<file path="src/rtl/regfile_wr_demux_q.sv">
// Register-file write-enable demux with a DEPTH-entry request FIFO.
// Drains one entry per unstalled cycle into a registered one-hot enable pulse and write data.
module regfile_wr_demux_q #(
   parameter int SEL_W         = 5,
   parameter int DATA_W        = 32,
   parameter int DEPTH         = 4,
   parameter int ZERO_SUPPRESS = 1
) (
   input  logic                         clk,
   input  logic                         rst_n,
   input  logic                         req_valid,
   output logic                         req_ready,
   input  logic [SEL_W-1:0]             req_sel,
   input  logic [DATA_W-1:0]            req_data,
   input  logic                         stall,
   output logic [(2**SEL_W)-1:0]        we_out,
   output logic [DATA_W-1:0]            wdata_out,
   output logic                         busy,
   output logic [$clog2(DEPTH+1)-1:0]   count
);

   localparam int N_REG = 2**SEL_W;
   localparam int PTR_W = $clog2(DEPTH);
   localparam int CNT_W = $clog2(DEPTH+1);
   localparam logic [CNT_W-1:0] FULL_CNT = CNT_W'(DEPTH);

   logic [SEL_W-1:0]  sel_mem  [DEPTH];
   logic [DATA_W-1:0] data_mem [DEPTH];
   logic [PTR_W-1:0]  wr_ptr, rd_ptr;
   logic              push, pop;
   logic [SEL_W-1:0]  head_sel;
   logic [N_REG-1:0]  we_next;

   assign req_ready = (count != FULL_CNT);
   assign busy      = (count != '0);
   assign push      = req_valid && req_ready;
   assign pop       = !stall && busy;
   assign head_sel  = sel_mem[rd_ptr];

   always_comb begin
      we_next = '0;
      if (pop && !((ZERO_SUPPRESS != 0) && (head_sel == '0)))
         we_next[head_sel] = 1'b1;
   end

   // Storage is not reset: entries are only ever read behind a valid count.
   always_ff @(posedge clk) begin
      if (push) begin
         sel_mem[wr_ptr]  <= req_sel;
         data_mem[wr_ptr] <= req_data;
      end
   end

   // DEPTH is a power of two, so pointer wrap is the natural overflow.
   always_ff @(posedge clk or negedge rst_n) begin
      if (!rst_n) begin
         wr_ptr    <= '0;
         rd_ptr    <= '0;
         count     <= '0;
         we_out    <= '0;
         wdata_out <= '0;
      end else begin
         we_out <= we_next;
         if (push)
            wr_ptr <= wr_ptr + 1'b1;
         if (pop) begin
            rd_ptr    <= rd_ptr + 1'b1;
            wdata_out <= data_mem[rd_ptr];
         end
         if (push && !pop)
            count <= count + 1'b1;
         else if (pop && !push)
            count <= count - 1'b1;
      end
   end

endmodule
</file>
<file path="config.mk">
export PLATFORM = asap7
export DESIGN_NAME = regfile_wr_demux_q
export DESIGN_NICKNAME = d
export VERILOG_FILES = /design/src/rtl/regfile_wr_demux_q.sv
export SDC_FILE = /design/constraint.sdc
export NUM_CORES = 1
export LEC_CHECK = 0
export BUFFER_PORTS_ARGS = -buffer_cell BUFx3_ASAP7_75t_R
export CORE_MARGIN = 1
export CORE_UTILIZATION = 54
export CORNER = TC
export CTS_BUF_LIST = BUFx16f_ASAP7_75t_R
export DETAILED_ROUTE_END_ITERATION = 12
export PLACE_DENSITY = 0.75
export SLEW_MARGIN = 20
export SYNTH_ARGS = -nofsm -noshare
export SYNTH_HDL_FRONTEND = slang
export SYNTH_SLANG_ARGS = --single-unit
</file>
<file path="constraint.sdc">
# times in ps, capacitances in fF
create_clock -name clk -period 310 [get_ports clk]
set_input_delay 62 -clock clk [delete_from_list [all_inputs] [get_ports clk]]
set_output_delay 62 -clock clk [all_outputs]
set_load 3 [all_outputs]
</file>
==> impl_metrics.toml, run 1 <==
[power]
p_int_uw = 2792
cellLeakagePower_uw = 0.1294
pwr-share-clk = 0.138
power.share.switching = 0.3617
power_frac_comb = 0.488
p_switching_uw = 1582
p_total_uw = 4375
ir_worst_vdd_mv = 12.08
seq_power_share = 0.374
power.density_mw_per_mm2 = 26920

[setup_path]
critPathArrivalTime_ps = 350
cp_top_family = "compound AO/OA/AOI/OAI gates"
slowest_delay_ps = 78
endpoint_kind = "register"
crit_type = "register to register"
cpMaxStageDelayCell = "OA211x2"
path_max_fanout = 63
crit_buf_inv = 1
crit_chain = "BUFx3, OA211x2, OR3x1, OA21x2"
required_ps = 368
critPathLaunchType = "register"

[routing]
routedWlPerCell_um = 2.121
via_per_inst = 7.244
ant_nets = 0
drc = 0
drtPass1Iterations = 4
via_count = 9751
drt_wl_total_um = 2855
dr.first_iter.drc_count = 245

[cells_and_area]
fillCellCount = 1374
final_nets = 1261
post-route-util = 0.6111
stdcell_area_sq_um = 162.5
drive_gt1_frac = 0.3287
seqCellArea_sq_um = 69.69
mostFrequentLayoutCells = "INVx1 (182), DFFHQNx1 (148), BUFx3 (131)"
diodes = 0
area_growth_pct = 11.12
layout_commonest_cell = "INVx1"
multi_input_area_sq_um = 59.40

[cts]
postCtsSetupBuffers = 0
cts_buffers = 13
clock_latency_ps = 65
clock_sinks = 218
cts_tree = "built"
cts_buffer_depth = 3
path_clk_slew_ps = 16
htreeDepth = 1
clockRootBuffer = "BUFx16f"

[timing]
hold_ws_ps = 16.13
slew_viol_final = 0
hold_viol = 0
period_share = 0.9426
rsz0062_at_grt = "no"
worst_slew_pin_slew_ps = 184.9
max_slew_margin = 0.4222
max_clock_freq_mhz = 3422
layout_min_cycle_time_ps = 292.2
skew_ps = 5.442
finalSetupTns_ps = 0
finalSetupViolations = 0

[placement]
dp_hpwl_um = 1819
port_buffers = 108
globalplace.congestion = 0.5425
dpl_cell_area_sq_um = 157.6

[global_routing]
grt_max_degree = 64
grt_first_pass_wirelength_um = 4449
grt_overflow = 0
grt_use_total = 0.09862
grt_pass1_vias = 8720

[floorplan]
start_util = 0.5499
die-area_sq_um = 340.7
fp.dieW_um = 18.46
io_pins = 110
fp-row-count = 60
die_h_um = 18.46
core_sq_um = 265.9

[run_status]
status = "complete, no violations"

[logic_synthesis]
postSynthCellCount = 1072
netlist_area_sq_um = 146.3
yosysWarningCount = 1
synth_cell_types = 34
synth_seq_cells = 218
syn_avg_cell_area_sq_um = 0.1364
yosysSeqAreaShare = 0.4765

[flow_run]
max_cap_violations = 0

[min_path]
hold_path_class = "input port to async pin"
## layer usage
| metal | wire length, um | track usage | vias up |
|---|---|---|---|
| M1 | - | - | 3763 |
| M4 | 279 | 0.01836 | 71 |
| M2 | 1063 | 0.2333 | 5340 |
| M3 | 1434 | 0.2093 | 577 |
| M5 | 77 | 0.01873 | 0 |
| M7 | 0 | 0 | - |
| M6 | 0 | 0 | 0 |
## cell families after synthesis
kind of cell	Yosys count	synth area share
other	2	0.0005981
and+or+nand+nor	263	0.1634
AOI/OAI and AO/OA	317	0.2362
DFF	218	0.4765
buffers and inverters	266	0.1167
xor gates and xnor gates	6	0.006580
## area by class of cell
class,instances,share of cell area
Tie cell,71,0.01911
Clock buffer,14,0.02763
Clock inverter,7,0.002243
Inverter,182,0.04943
Multi-Input combinational cell,586,0.3655
Sequential cell,218,0.4289
Tap cell,120,0.02153
Timing Repair Buffer,148,0.08568
## what timing repair did
action | in CTS | in global routing
hold buffers | 0 | 1
gates resized for setup | 0 | 0
endpoints found under the hold margin | 0 | 2
## flip-flops by register name (all words and copies together) (netlist names)
signal     count
wr_ptr         2
count          3
sel_mem       20
data_mem     128
rd_ptr         2
wdata_out     32
we_out        31
## Yosys cell counts (all sizes together)
cell type	count	area, sq um
AND2	11	1.196
AND3	140	12.39
AND4	2	0.2333
AO21	150	14.29
AO211	8	1.866
AOI21	37	4.316
AOI211	6	1.050
AOI22	2	0.2916
BUF	84	9.040
DFFASRHQN	70	26.54
DFFHQN	148	43.16
INV	182	8.034
NAND2	74	6.707
NOR3	1	0.2916
OA21	39	3.980
OA211	73	8.515
OAI21	2	0.2333
OR3	34	2.974
OR4	1	0.1021
TIEHI	1	0.04374
TIELO	1	0.04374
XNOR2	6	0.9623
## through the flow
| stage | setup slack [ps] | cells |
|---|---|---|
| after floorplan | 54.62 | 1141 |
| after global placement | 36.95 | 1324 |
| after detailed placement | 33.32 | 1324 |
| after CTS | 16.27 | 1345 |
| after global routing | 9.320 | 1346 |
| final | 17.80 | 1346 |
## path summary, 6_finish.rpt
path                                start  slack, ps  cells past startpoint         endpoint
max                             rd_ptr[0]         18                      4    wdata_out[18]
min                                 rst_n         16                      2         count[1]
max reg2reg                     rd_ptr[0]         18                      4    wdata_out[18]
min reg2reg                data_mem[3][2]         65                      2   data_mem[3][2]
max in group asynchronous           rst_n        207                      3     wdata_out[9]
min in group clk             req_data[26]         18                      2  data_mem[0][26]
## power by group through the flow
stage,sequential (uW),clock [uW],combinational [uW]
finish,1640,603,2140
global route,1650,631,2230
CTS,1640,605,2140
detailed placement,1660,0,2130
global placement,1660,0,2110
floorplan,1640,0,1890
(Power assumes the default switching activity.)
==> run 2: changes to the inputs <==
Settings changed: ABC_AREA set to 1, PLACE_DENSITY 0.75 to 0.76.
==> impl_metrics.toml, run 2 <==
[run_status]
status = "complete, no violations"

[power]
p_int_uw = 2756
cellLeakagePower_uw = 0.1150
seq_power_share = 0.394
power_frac_comb = 0.473
pwr-share-clk = 0.133
ir_worst_vdd_mv = 9.849
power.density_mw_per_mm2 = 28400
p_switching_uw = 1613
power.share.switching = 0.3692

[timing]
max_clock_freq_mhz = 3411
slew_viol_final = 0
finalSetupTns_ps = 0
worst_slack_ps = 16.87
rsz0062_at_grt = "no"
hold_viol = 0
finalSetupViolations = 0
layout_min_cycle_time_ps = 293.1
skew_ps = 6.221
max_slew_margin = 0.5016
period_share = 0.9456
worst_slew_pin_slew_ps = 159.5

[routing]
routedWlPerCell_um = 1.869
drtPass1Iterations = 4
drt_wl_total_um = 2357
via_count = 8426
drc = 0
ant_nets = 0
dr.first_iter.drc_count = 243
via_per_inst = 6.682

[setup_path]
crit_type = "register to register"
cpMaxStageDelayCell = "DFFASRHQNx1"
slowest_delay_ps = 66
critPathArrivalTime_ps = 350
crit_chain = "BUFx6f, INVx5, NOR2x1, NOR2x1, NOR2x1, INVx1, NOR2x1, NAND2x1, NOR2x1"
path_max_fanout = 13
required_ps = 366
endpoint_kind = "register"
crit_top_cell = "NOR2x1"
critPathLaunchType = "register"

[cells_and_area]
final_nets = 1180
mostFrequentLayoutCells = "AO21x1 (286), NOR2x1 (197), DFFHQNx1 (148)"
fin_cells = 1261
post-route-util = 0.6230
layout_commonest_cell = "AO21x1"
multi_input_area_sq_um = 56.85
reg.largest.list = "data_mem (128), wdata_out (32), we_out (31)"
regMostFlops = "data_mem"
drive_gt1_frac = 0.1834
seqCellArea_sq_um = 69.69
area_growth_pct = 13.44
fillCellCount = 1321
diodes = 0
largest_reg_flops = 128

[placement]
port_buffers = 108
dp.cells = 1240
dp_hpwl_um = 1564
globalplace.congestion = 0.5403
dp_worst_setup_slack_ps = 20.51

[global_routing]
grt_use_total = 0.08957
grt_first_pass_wirelength_um = 3848
grt_overflow = 0
grt_pass1_vias = 7881
grt_max_degree = 57

[logic_synthesis]
ys_top_cells_by_area = "DFFHQNx1 (32%), DFFASRHQNx1 (20%), AO21x1 (18%)"
netlist_area_sq_um = 135.6
yosysMostFrequentCell = "AO21x1"
synth_seq_cells = 218
yosysTopAreaCellShare = 0.3182
yosysWarningCount = 1
postSynthCellCount = 986
synth_cell_types = 30
synthFlopType = "DFFHQNx1"
syn_avg_cell_area_sq_um = 0.1375
synthTopCellsByCount = "AO21x1 (286), NOR2x1 (197), DFFHQNx1 (148), INVx1 (79), DFFASRHQNx1 (70)"
async_reset_ff_frac = 0.3211
yosysSeqAreaShare = 0.5139
synth_top_area_cell = "DFFHQNx1"

[floorplan]
fp-row-count = 58
core_sq_um = 246.9
die_h_um = 17.85
io_pins = 110
die-area_sq_um = 318.5
fp.dieW_um = 17.85
start_util = 0.5492

[cts]
clock_sinks = 218
cts_buffers = 13
cts-hold-fix-buffers = 0
post_cts_resized = 0
clock_latency_ps = 67
path_clk_slew_ps = 18
cts_tree = "built"
clockRootBuffer = "BUFx16f"
cts_buffer_depth = 3
postCtsSetupBuffers = 0
htreeDepth = 1

[flow_run]
max_cap_violations = 0

[min_path]
hold_path_class = "input port to async pin"
==> run 2: cell count changes in the layout (fill, tap and decap cells not counted), moves of 10 or more <==
cell and change:
AO21x1 +216, NOR2x1 +197, AND3x1 -123, INVx1 -101, AO21x2 -80, OA211x2 -72
NAND2x1 -53, OAI21x1 +42, OA21x2 -38, AOI21x1 -35, AND2x2 +34, OR3x1 -32
AND3x2 -10
==> run 2: power by group through the flow <==
stage | registers, uW | clock network (uW) | logic (uW)
detailed placement | 1750 | 0 | 2070
finish | 1720 | 581 | 2070
floorplan | 1720 | 0 | 1780
CTS | 1720 | 586 | 2080
global route | 1740 | 608 | 2180
global placement | 1750 | 0 | 2050
==> run 2: per-layer routing <==
layer	wire [um]	track usage	vias to the layer above
M7	0	0	-
M6	0	0	0
M5	70	0.02051	0
M4	212	0.02021	74
M3	1071	0.1707	420
M2	1001	0.2300	4526
M1	-	-	3406
==> run 2: logic make-up after synthesis <==
group / count (synthesis) / share of synthesized area
buf+inv: 148 / 0.06623
simple gates: 274 / 0.1820
other cells: 2 / 0.0006451
compound gates: 337 / 0.2289
xor+xnor: 7 / 0.008279
flops: 218 / 0.5139
==> run 2: final timing paths <==
kind	startpoint	endpoint	slack (ps)	cells past startpoint
max reg2reg	rd_ptr[1]	we_out[13]	17	9
min	rst_n	we_out[3]	9	1
min reg2reg	wdata_out[26]	wdata_out[26]	56	1
max	rd_ptr[1]	we_out[13]	17	9
max in group asynchronous	rst_n	wdata_out[30]	194	2
min in group clk	req_data[17]	data_mem[2][17]	17	2
==> run 2: per-stage QoR <==
stage                     instance area (sq um)  hold WS [ps]  power [uW]
after global placement                    149.2         56.72        3801
after CTS                                 153.8         14.29        4389
after detailed placement                  149.2         56.81        3819
after global routing                      153.8         13.59        4530
final                                     153.8         9.358        4369
after floorplan                           138.6         40.84        3504
==> run 2: layout make-up <==
| type | instances | area share |
|---|---|---|
| clock buffer | 13 | 0.02711 |
| clock inverter | 8 | 0.003128 |
| inverter | 82 | 0.02407 |
| multi-input combinational | 618 | 0.3695 |
| sequential | 218 | 0.4530 |
| tap | 116 | 0.02199 |
| tie | 71 | 0.02019 |
| timing repair buffer | 135 | 0.08094 |
==> run 2: worst max-delay path, delay by kind of cell (launching register included) <==
family                 cells  cell delay (ps)
DFF                        1               66
buffers and inverters      3               71
and+or+nand+nor            6              141
==> run 3: changes to the inputs <==
Settings changed: CORE_UTILIZATION 54 to 53, PLACE_DENSITY 0.76 to 0.77.
Clock period 310 ps to 250 ps, I/O delays scaled along.
==> impl_metrics.toml, run 3 (synthesis gave the netlist of run 2 again) <==
[placement]
globalplace.congestion = 0.5435
port_buffers = 108
dp_worst_setup_slack_ps = -23.66
dp_hpwl_um = 1670

[cells_and_area]
fillCellCount = 1218
diodes = 0
area_growth_pct = 28.61
mostFrequentLayoutCells = "AO21x1 (286), DFFHQNx1 (148), BUFx3 (132)"
drive_gt1_frac = 0.3214
reg.largest.list = "data_mem (128), wdata_out (32), we_out (31)"
largest_reg_flops = 128
final_nets = 1261
layout_commonest_cell = "AO21x1"
regMostFlops = "data_mem"
post-route-util = 0.6991

[timing]
max_clock_freq_mhz = 3622
max_slew_margin = 0.6480
skew_ps = 5.997
rsz0062_at_grt = "yes"
worst_slack_ps = -26.12
layout_min_cycle_time_ps = 276.1
finalSetupTns_ps = -2968
worst_slew_pin_slew_ps = 112.6
finalSetupViolations = 205
slew_viol_final = 0
period_share = 1.104
hold_viol = 0

[routing]
dr.first_iter.drc_count = 187
via_per_inst = 6.891
drtPass1Iterations = 4
ant_nets = 0
via_count = 9248
routedWlPerCell_um = 2.117
drt_wl_total_um = 2841
drc = 0

[run_status]
failed_checks = "setup timing"
status = "complete, but fails checks"

[global_routing]
m3_usage = 0.1886
grt_use_total = 0.09369
grt_overflow = 0
grt_busiest_layer = "M2"
grt_first_pass_wirelength_um = 4042
use_m2 = 0.2301
grt_use_m4 = 0.02067
grt_max_degree = 31
grt_pass1_vias = 8142

[cts]
clock_sinks = 218
path_clk_slew_ps = 16
clock_latency_ps = 67
cts_buffer_depth = 3
clockRootBuffer = "BUFx16f"
htreeDepth = 1
cts_buffers = 13
cts_tree = "built"

[setup_path]
crit_type = "register to register"
critPathLaunchType = "register"
path_max_fanout = 11
endpoint_kind = "register"
critPathArrivalTime_ps = 336
required_ps = 310

[power]
cellLeakagePower_uw = 0.1475
ir_worst_vdd_mv = 12.85
power.density_mw_per_mm2 = 35910

[floorplan]
die-area_sq_um = 323.8
io_pins = 110
fp.dieW_um = 18.00
core_sq_um = 249.5
die_h_um = 18.00
fp-row-count = 58
start_util = 0.5436

[min_path]
hold_path_class = "input port to async pin"

[flow_run]
max_cap_violations = 0
[run 3: final timing paths]
kind | depth (start not counted) | from | slack, ps | to
min in group clk | 2 | req_data[13] | 4 | data_mem[0][13]
worst max register to register | 8 | count[1] | -26 | data_mem[0][20]
max in group asynchronous | 3 | rst_n | 168 | wdata_out[10]
worst min register to register | 1 | wdata_out[15] | 56 | wdata_out[15]
worst min-delay path | 2 | rst_n | 3 | count[2]
worst max-delay path | 8 | count[1] | -26 | data_mem[0][20]
[run 3: final cells by class]
class                      count  area (sq um)  area share
clock buffer                  13         4.170     0.02391
clock inverter                 8        0.4374    0.002508
inverter                      82         3.878     0.02224
multi-input combinational    620         63.61      0.3647
sequential                   218         69.69      0.3996
tap                          116         3.383     0.01939
tie                           71         3.106     0.01781
timing repair buffer         213         26.03      0.1492
timing repair inverter         1        0.1021   0.0005852
[run 3: repair_timing]
| item | 4_1_cts | 5_1_grt |
|---|---|---|
| hold buffers | 1 | 0 |
| setup buffers | 5 | 13 |
| resized for setup | 46 | 169 |
| gates cloned | 4 | 26 |
| endpoints found under the setup margin | 86 | 216 |
| pin swaps | 6 | 21 |
| endpoints found under the hold margin | 24 | 0 |
[run 3: per-stage QoR]
step                area [sq um]  total power [uW]  hold slack (ps)  cells
floorplan                  142.8              4480            28.84   1055
global placement           153.9              4880            56.47   1273
detailed placement         153.9              4908            56.85   1273
CTS                        161.5              5750            4.172   1304
global route               174.4              6455            3.534   1342
finish                     174.4              6263            2.525   1342
[run 3: worst max-delay path, stage by stage, from the launching register on]
cell	delay [ps]
DFFASRHQNx1	62
BUFx3	27
NAND2x2	13
OA21x2	38
AND3x4	42
BUFx6f	23
BUFx12f	20
NOR2x1	12
AO21x1	23
[run 3: per-layer routing]
metal	part of all wire	wire length (um)
M7	0	0
M6	0	0
M5	0.028	79
M4	0.11	324
M3	0.50	1416
M2	0.36	1019
[run 3: where the power goes]
group | switching (uW) | total, uW | internal [uW]
clock | 353 | 723 | 369
sequential | 394 | 2220 | 1820
combinational | 1580 | 3320 | 1740
